**config.mk**
```make
export PLATFORM = ihp-sg13g2
export DESIGN_NAME = spi_slave
export DESIGN_NICKNAME = d
export VERILOG_FILES = /design/src/rtl/spi_pkg.sv /design/src/rtl/spi_sync2.sv /design/src/rtl/spi_slave.sv
export SDC_FILE = /design/constraint.sdc
export NUM_CORES = 1
export LEC_CHECK = 0
export BUFFER_PORTS_ARGS = -buffer_cell sg13g2_buf_2
export CAP_MARGIN = 25
export CORE_ASPECT_RATIO = 1.1
export CORE_UTILIZATION = 55
export CTS_CLUSTER_DIAMETER = 200
export DETAILED_ROUTE_END_ITERATION = 8
export PLACE_DENSITY_LB_ADDON = 0.08
export SETUP_SLACK_MARGIN = 0.1
export SYNTH_ARGS = -nofsm -noshare
export SYNTH_HDL_FRONTEND = slang
export SYNTH_SLANG_ARGS = --single-unit
```
**constraint.sdc**
```tcl
create_clock -name clk -period 1.6 [get_ports clk]
set_input_delay 0.08 -clock clk [delete_from_list [all_inputs] [get_ports clk]]
set_output_delay 0.08 -clock clk [all_outputs]
set_load 0.05 [all_outputs]
```
**src/rtl/spi_pkg.sv**
```systemverilog
// Shared SPI definitions: FSM state encoding and spcon control-bit positions.
// Latency: n/a (types and constants only).
// Backpressure: n/a.
// Used by both the SPI master and the SPI slave so the control word layout stays consistent.
package spi_pkg;

  typedef enum logic [1:0] {
    ST_IDLE  = 2'd0,
    ST_LOAD  = 2'd1,
    ST_SHIFT = 2'd2
  } spi_state_e;

  // spcon bit positions; all other spcon bits are don't-care
  localparam int unsigned SPCON_ENABLE = 6;
  localparam int unsigned SPCON_CPOL   = 2;
  localparam int unsigned SPCON_CPHA   = 1;

endpackage

```
**src/rtl/spi_sync2.sv**
```systemverilog
// Two-flop synchronizer for a single asynchronous bit, with a configurable reset value.
// Latency: 2 clk from d_i change to q_o change.
// Backpressure: none; free-running.
// Ports: clk/rst_n (system clock, async active-low reset), d_i (async input), q_o (synchronized output).
module spi_sync2 #(
  parameter logic RST_VAL = 1'b0
) (
  input  logic clk,
  input  logic rst_n,
  input  logic d_i,
  output logic q_o
);

  logic meta_q, meta_d;
  logic sync_q, sync_d;

  always_comb begin
    meta_d = d_i;
    sync_d = meta_q;
  end

  always_ff @(posedge clk or negedge rst_n) begin
    if (!rst_n) begin
      meta_q <= RST_VAL;
      sync_q <= RST_VAL;
    end else begin
      meta_q <= meta_d;
      sync_q <= sync_d;
    end
  end

  assign q_o = sync_q;

endmodule

```
**src/rtl/spi_slave.sv**
```systemverilog
// SPI slave, all four cpol/cpha modes, oversampling sck/ssn/mosi in the clk domain.
// Latency: data_r_s/data_finish_s update 3 clk after the 8th sample edge on the sck pin.
// Backpressure: none; the master paces transfers, and each sck phase must span >= 3 clk.
// Ports: clk, rst_n; spcon (control), data_s (tx byte); sck/ssn/mosi (SPI in);
//        miso/miso_oe (SPI out); data_r_s (rx byte), data_finish_s (rx strobe).
module spi_slave
  import spi_pkg::*;
(
  input  logic       clk,
  input  logic       rst_n,
  input  logic [7:0] spcon,
  input  logic [7:0] data_s,
  input  logic       sck,
  input  logic       ssn,
  input  logic       mosi,
  output logic       miso,
  output logic       miso_oe,
  output logic [7:0] data_r_s,
  output logic       data_finish_s
);

  logic sck_s, ssn_s, mosi_s;

  spi_sync2 #(.RST_VAL(1'b0)) u_sync_sck  (.clk(clk), .rst_n(rst_n), .d_i(sck),  .q_o(sck_s));
  spi_sync2 #(.RST_VAL(1'b1)) u_sync_ssn  (.clk(clk), .rst_n(rst_n), .d_i(ssn),  .q_o(ssn_s));
  spi_sync2 #(.RST_VAL(1'b0)) u_sync_mosi (.clk(clk), .rst_n(rst_n), .d_i(mosi), .q_o(mosi_s));

  spi_state_e state_q, state_d;
  logic       sck_prev_q, sck_prev_d;
  logic       cpol_q, cpol_d;
  logic       cpha_q, cpha_d;
  logic [7:0] tx_q, tx_d;
  logic [7:0] rx_q, rx_d;
  logic [2:0] bit_cnt_q, bit_cnt_d;
  // hold: next shift edge presents tx[7] instead of advancing (cpha=1 first leading edge)
  logic       hold_q, hold_d;
  // reload: a byte has completed; next shift edge loads data_s for the following byte
  logic       reload_q, reload_d;
  logic [7:0] data_r_q, data_r_d;
  logic       finish_q, finish_d;

  logic sck_chg, lead_edge, trail_edge, sample_edge, shift_edge, abort;
  logic unused_spcon;

  assign unused_spcon = ^{spcon[7], spcon[5:3], spcon[0]};

  always_comb begin
    sck_chg     = sck_s ^ sck_prev_q;
    lead_edge   = sck_chg && (sck_s != cpol_q);
    trail_edge  = sck_chg && (sck_s == cpol_q);
    sample_edge = cpha_q ? trail_edge : lead_edge;
    shift_edge  = cpha_q ? lead_edge  : trail_edge;
    // deselect or disable ends the transfer; it outranks any same-clk sample edge
    abort       = ssn_s || !spcon[SPCON_ENABLE];
  end

  always_comb begin
    state_d    = state_q;
    sck_prev_d = sck_s;
    cpol_d     = cpol_q;
    cpha_d     = cpha_q;
    tx_d       = tx_q;
    rx_d       = rx_q;
    bit_cnt_d  = bit_cnt_q;
    hold_d     = hold_q;
    reload_d   = reload_q;
    data_r_d   = data_r_q;
    finish_d   = 1'b0;

    case (state_q)
      ST_IDLE: begin
        if (!ssn_s && spcon[SPCON_ENABLE]) begin
          state_d = ST_LOAD;
          cpol_d  = spcon[SPCON_CPOL];
          cpha_d  = spcon[SPCON_CPHA];
        end
      end

      ST_LOAD: begin
        if (abort) begin
          state_d = ST_IDLE;
        end else begin
          state_d   = ST_SHIFT;
          tx_d      = data_s;
          rx_d      = 8'h00;
          bit_cnt_d = 3'd0;
          hold_d    = cpha_q;
          reload_d  = 1'b0;
        end
      end

      ST_SHIFT: begin
        if (abort) begin
          state_d = ST_IDLE;
        end else begin
          if (sample_edge) begin
            rx_d      = {rx_q[6:0], mosi_s};
            bit_cnt_d = bit_cnt_q + 3'd1;
            if (bit_cnt_q == 3'd7) begin
              data_r_d = {rx_q[6:0], mosi_s};
              finish_d = 1'b1;
              reload_d = 1'b1;
            end
          end
          // sample and shift edges are mutually exclusive in a single clk
          if (shift_edge) begin
            if (reload_q) begin
              tx_d     = data_s;
              reload_d = 1'b0;
              hold_d   = 1'b0;
            end else if (hold_q) begin
              hold_d = 1'b0;
            end else begin
              tx_d = {tx_q[6:0], 1'b0};
            end
          end
        end
      end

      default: state_d = ST_IDLE;
    endcase
  end

  always_ff @(posedge clk or negedge rst_n) begin
    if (!rst_n) begin
      state_q    <= ST_IDLE;
      sck_prev_q <= 1'b0;
      cpol_q     <= 1'b0;
      cpha_q     <= 1'b0;
      tx_q       <= 8'h00;
      rx_q       <= 8'h00;
      bit_cnt_q  <= 3'd0;
      hold_q     <= 1'b0;
      reload_q   <= 1'b0;
      data_r_q   <= 8'h00;
      finish_q   <= 1'b0;
    end else begin
      state_q    <= state_d;
      sck_prev_q <= sck_prev_d;
      cpol_q     <= cpol_d;
      cpha_q     <= cpha_d;
      tx_q       <= tx_d;
      rx_q       <= rx_d;
      bit_cnt_q  <= bit_cnt_d;
      hold_q     <= hold_d;
      reload_q   <= reload_d;
      data_r_q   <= data_r_d;
      finish_q   <= finish_d;
    end
  end

  // During LOAD tx_q is not yet written, so present data_s[7] directly to make the
  // first bit visible from the LOAD cycle onward.
  always_comb begin
    miso_oe = (state_q != ST_IDLE);
    case (state_q)
      ST_LOAD:  miso = data_s[7];
      ST_SHIFT: miso = tx_q[7];
      default:  miso = 1'b0;
    endcase
  end

  assign data_r_s      = data_r_q;
  assign data_finish_s = finish_q;

endmodule

```
==> out/qor.yml, run 1 <==
finish:
  diodes: 0
  final_cell_mix: "dfrbpq_1 (40), buf_2 (26), mux2_1 (25), o21ai_1 (12), buf_1 (12)"
  n_fill_cell: 243
  drive_above_1_share: 0.2169
  fin_nets: 212
  layout_commonest_cell: "dfrbpq_1"
  area_delta_synth_final_pct: 13.86
  fin_area_um2: 3622
  fin_util: 0.6653
worst_setup_path:
  crit_buf_inv: 1
  crit_top_cell: "mux2_1"
  cp.required_ns: 1.71
  critPathKind: "reg -> reg"
  crit_path_max_incr_delay_ns: 0.24
  cp-start-kind: "register"
  cp_max_fo: 8
  path_cells: "xnor2_1, mux2_1, a221oi_1, buf_1, mux2_1"
  cp_slowest_cell: "buf_1"
  cpLargestDelayFamily: "multiplexers"
  crit_path_end_kind: "register"
  crit_path_start: "cpha_q$_DFFE_PN0P_"
  worstReg2RegStart: "cpha_q$_DFFE_PN0P_"
  crit_arrival_ns: 1.48
synthesis:
  yosys.area.top_type: "dfrbpq_1"
  synthesis.nets: 164
  synth_top_area_frac: 0.6161
  yosysWarnings: 1
  syn_avg_cell_area_um2: 22.24
  syn-cell-area_um2: 3181
  synth_cell_type_count: 26
  synthTopCellsByArea: "dfrbpq_1 (62%), mux2_1 (14%), o21ai_1 (3.4%), nand3_1 (2.6%), nand2_1 (2.3%)"
  synthCells: 143
  ys_ff_latch: 40
  synth_seq_area_share: 0.6161
global_routing:
  overflow: 0
  grt_pass1_wl_um: 7401
  grt_max_degree: 9
  grt_use_total: 0.05689
  antenna_found_initial: 0
  grt_pass1_vias: 1230
timing:
  min_period_ns: 1.380
  max_clock_freq_mhz: 724.9
  fin_skew_ns: 0.002890
  setup_viol: 0
  hold_viol: 0
  rsz0062_at_grt: "false"
  relSlewSlack: 0.9034
  worst_slew_pin_slew_ns: 0.2422
  setup-tns-final_ns: 0
  drv_slew: 0
  drv_fanout: 0
  min_period_over_period: 0.8622
place:
  placed_cell_area_um2: 3442
  place_hpwl_um: 3482
  io_buffer_count: 26
  place_congestion: 0.4851
clock_tree:
  clock_path_buffers: 2
  cts_resized: 0
  clockRootBuffer: "buf_4"
  worstSkewPairLatency_ns: 0.22
  cts_made_buffers: 9
  htreeDepth: 3
  tritoncts: "built"
  path_clk_slew_ns: 0.04
  clock_sinks: 40
floorplanning:
  start_util: 0.5843
  die_height_um: 114.8
  fp.dieArea_um2: 12340
  tap_cells: 0
  rows: 20
  core_um2: 5443
  die_x_um: 107.5
  ios: 32
run:
  max_cap_violations: 0
min_path:
  hp-class: "in -> async"
power:
  total_power_mw: 2.083
  irDropWorstVdd_v: 0.003818
  leakagePower_nw: 138.2
  p_per_area_nw_per_um2: 575.2
drt:
  drt_iter0_markers: 61
  antenna_left: 0
  via_count: 1159
  routedWlPerCell_um: 24.50
  remaining_drc_errors: 0
  firstDrtPassIters: 4
  vias_per_cell: 6.132
  routed_wl_um: 4631
status:
  status: "finished, final reports clean"
[cells in the mapped netlist (all sizes together)]
library cell and number:
nand2b 4, a21oi 6, or4 1, nand2 10
buf 4, or2 1, nand3 9, nor2b 4
and4 1, nor2 4, mux2 28, or3 1
o21ai 12, a22oi 1, nand4 2, nand3b 3
and2 3, dfrbpq 40, xnor2 1, a221oi 1
inv 7
[report_power, final]
part | internal (mW) | total (mW) | switching, mW
clock | 0.206 | 0.409 | 0.203
sequential | 1.47 | 1.50 | 0.0359
combinational | 0.0965 | 0.170 | 0.0732
[worst register-to-register path, stage by stage (launching register included)]
cell and delay (ns):
dfrbpq_1 0.21, xnor2_1 0.22, mux2_1 0.23, a221oi_1 0.15
buf_1 0.24, mux2_1 0.22
[layer usage]
| layer | track usage | vias to the layer above | routed length (um) |
|---|---|---|---|
| Metal5 | 0 | - | 0 |
| Metal1 | - | 630 | - |
| Metal3 | 0.08856 | 17 | 2035 |
| Metal4 | 0 | 0 | 46 |
| Metal2 | 0.1457 | 512 | 2549 |
[what timing repair did]
action,in CTS,in global routing
hold buffers,3,0
hold endpoints to repair,3,0
setup buffers,0,0
[logic make-up after synthesis]
| logic type | Yosys count | share of synthesized area |
|---|---|---|
| AO/OA/AOI/OAI | 20 | 0.05932 |
| XOR/XNOR | 1 | 0.004564 |
| buffers and inverters | 11 | 0.03138 |
| flip-flops | 40 | 0.6161 |
| multiplexers | 28 | 0.1614 |
| AND/OR/NAND/NOR | 43 | 0.1272 |
[flip-flops by register name, indices dropped and copies added, names as in the netlist, 2 cells and up]
signal     flops
data_r_s       8
tx_q           8
rx_q           7
bit_cnt_q      3
state_q        2
[worst paths after layout]
path | endpoint | slack, ns | cells past startpoint
max | tx_q[5]$_DFFE_PN0P_ | 0.22 | 5
min | hold_q$_DFFE_PN0P_ | 0.05 | 1
max reg2reg | tx_q[5]$_DFFE_PN0P_ | 0.22 | 5
min reg2reg | u_sync_ssn.q_o$_DFF_PN1_ | 0.20 | 0
max in group asynchronous | rx_q[1]$_DFFE_PN0P_ | 1.04 | 3
min in group clk | cpha_q$_DFFE_PN0P_ | 0.05 | 2
[area by class of cell]
class                   instances  area (um^2)  area share
clock buffers                   9        130.6     0.03607
inverters                       7        38.10     0.01052
multi-input cells              92         1121      0.3096
flip-flops and latches         40         1960      0.5411
repair buffers                 41        372.0      0.1027
[per-stage QoR]
step	cells	setup slack [ns]	hold slack, ns
finish	189	0.2204	0.05293
global route	189	0.1250	0.03921
CTS	189	0.2007	0.04851
detailed placement	177	0.2050	0.1713
global placement	177	0.2433	0.1710
floorplan	143	0.4470	0.1122
(Power assumes the default switching activity.)
==> run 2, diff against run 1 <==
==> constraint.sdc (replaced) <==
create_clock -name clk -period 1.6 [get_ports clk]
set_input_delay 0.16 -clock clk [delete_from_list [all_inputs] [get_ports clk]]
set_output_delay 0.16 -clock clk [all_outputs]
set_load 0.05 [all_outputs]
==> out/qor.yml, run 2 (same netlist as run 1, synthesis figures left out) <==
clock_tree:
  tritoncts: "built"
  cts_hold_buf: 0
  clock_sinks: 40
  worstSkewPairLatency_ns: 0.23
  cts_resized: 0
  htreeDepth: 3
  clockRootBuffer: "buf_4"
  cts_made_buffers: 9
  clock_path_buffers: 2
  path_clk_slew_ns: 0.04
  postCtsSetupBuffers: 0
timing:
  min_period_ns: 1.380
  worst_slack_ns: 0.2196
  relSlewSlack: 0.9019
  drv_fanout: 0
  rsz0062_at_grt: "false"
  worst_slew_pin_slew_ns: 0.2460
  setup-tns-final_ns: 0
  drv_slew: 0
  setup_viol: 0
  hold_viol: 0
  fin_skew_ns: 0.006284
  min_period_over_period: 0.8628
  holdWs_ns: 0.02298
  max_clock_freq_mhz: 724.4
floorplanning:
  fp.dieArea_um2: 12340
  start_util: 0.5843
  rows: 20
  die_height_um: 114.8
  die_x_um: 107.5
  ios: 32
  tap_cells: 0
  core_um2: 5443
worst_setup_path:
  cp.required_ns: 1.71
  critPathKind: "reg -> reg"
  cp-start-kind: "register"
  crit_path_end_kind: "register"
  cp_slowest_cell: "buf_1"
  crit_arrival_ns: 1.49
  crit_top_cell: "mux2_1"
  ff2ff_path_depth: 5
  cp_max_fo: 8
  crit_path_max_incr_delay_ns: 0.24
  r2r_slack_ns: 0.22
  path_cells: "xnor2_1, mux2_1, a221oi_1, buf_1, mux2_1"
  worstReg2RegStart: "cpha_q$_DFFE_PN0P_"
  r2r-end: "tx_q[6]$_DFFE_PN0P_"
drt:
  antenna_left: 0
  routed_wl_um: 4588
  remaining_drc_errors: 0
  vias_per_cell: 6.176
  drt_iter0_markers: 81
  via_count: 1155
  routedWlPerCell_um: 24.53
  firstDrtPassIters: 4
place:
  io_buffer_count: 26
  place_hpwl_um: 3451
  place_ws_ns: 0.2088
  place_congestion: 0.4851
power:
  p_comb_frac: 0.081
  power.internal_mw: 1.768
  p_switching_mw: 0.3140
  p_per_area_nw_per_um2: 580.1
  leakagePower_nw: 138.6
  total_power_mw: 2.082
  pwr-share-seq: 0.722
  swShare: 0.1508
  power_frac_clock: 0.197
  irDropWorstVdd_v: 0.003043
global_routing:
  antenna_found_initial: 0
  grt_use_total: 0.05698
  overflow: 0
  grt_max_degree: 9
  grt_pass1_wl_um: 7322
  grt_pass1_vias: 1217
status:
  status: "finished, final reports clean"
finish:
  area_delta_synth_final_pct: 12.84
  final_cell_mix: "dfrbpq_1 (40), buf_2 (26), mux2_1 (25), o21ai_1 (12), buf_1 (12)"
  fin_util: 0.6593
  layout_commonest_cell: "dfrbpq_1"
  fin_nets: 210
  ff_latch_area_um2: 1960
  n_fill_cell: 242
  multi_input_area_um2: 1121
  diodes: 0
  drive_above_1_share: 0.2193
run:
  max_cap_violations: 0
min_path:
  hp-class: "in -> reg"
  hold_depth: 1
  hold_end: "u_sync_sck.meta_q$_DFF_PN0_"
  min_from: "sck"
[run 2: worst max path at each step]
| stage | from | end | depth (start not counted) |
|---|---|---|---|
| 2_1_floorplan | cpha_q$_DFFE_PN0P_ | tx_q[1]$_DFFE_PN0P_ | 5 |
| 3_3_place_gp | cpha_q$_DFFE_PN0P_ | tx_q[5]$_DFFE_PN0P_ | 5 |
| 3_5_place_dp | cpha_q$_DFFE_PN0P_ | tx_q[7]$_DFFE_PN0P_ | 5 |
| 4_1_cts | cpha_q$_DFFE_PN0P_ | tx_q[7]$_DFFE_PN0P_ | 5 |
| 5_1_grt | cpha_q$_DFFE_PN0P_ | tx_q[6]$_DFFE_PN0P_ | 5 |
| 6_report | cpha_q$_DFFE_PN0P_ | tx_q[6]$_DFFE_PN0P_ | 5 |
[run 2: critical path, delay by kind of cell, from the launching register on]
kind                   cells  cell delay [ns]
multiplexers               2             0.44
AO/OA/AOI/OAI              1             0.15
buffers and inverters      1             0.24
XOR/XNOR                   1             0.23
flip-flops                 1             0.21
[run 2: per-layer routing]
metal | wire length (um) | GRT usage
Metal2 | 2508 | 0.1473
Metal3 | 2031 | 0.08764
Metal4 | 48 | 0
Metal5 | 0 | 0
[run 2: metrics by stage]
stage | cell area [um^2] | instances
global route | 3589 | 187
global placement | 3442 | 177
CTS | 3573 | 186
detailed placement | 3442 | 177
finish | 3589 | 187
floorplan | 3181 | 143
[run 2: power by group through the flow]
stage	registers (mW)	logic [mW]	clock network [mW]
global placement	1.52	0.160	0
floorplan	1.51	0.122	0
detailed placement	1.52	0.166	0
CTS	1.51	0.167	0.422
global route	1.51	0.184	0.458
finish	1.50	0.168	0.410
[run 2: cell type report]
cell class / instances / area share
clock buffers: 9 / 0.03640
inverters: 7 / 0.01062
repair buffers: 39 / 0.09454
flip-flops and latches: 40 / 0.5460
multi-input cells: 92 / 0.3124
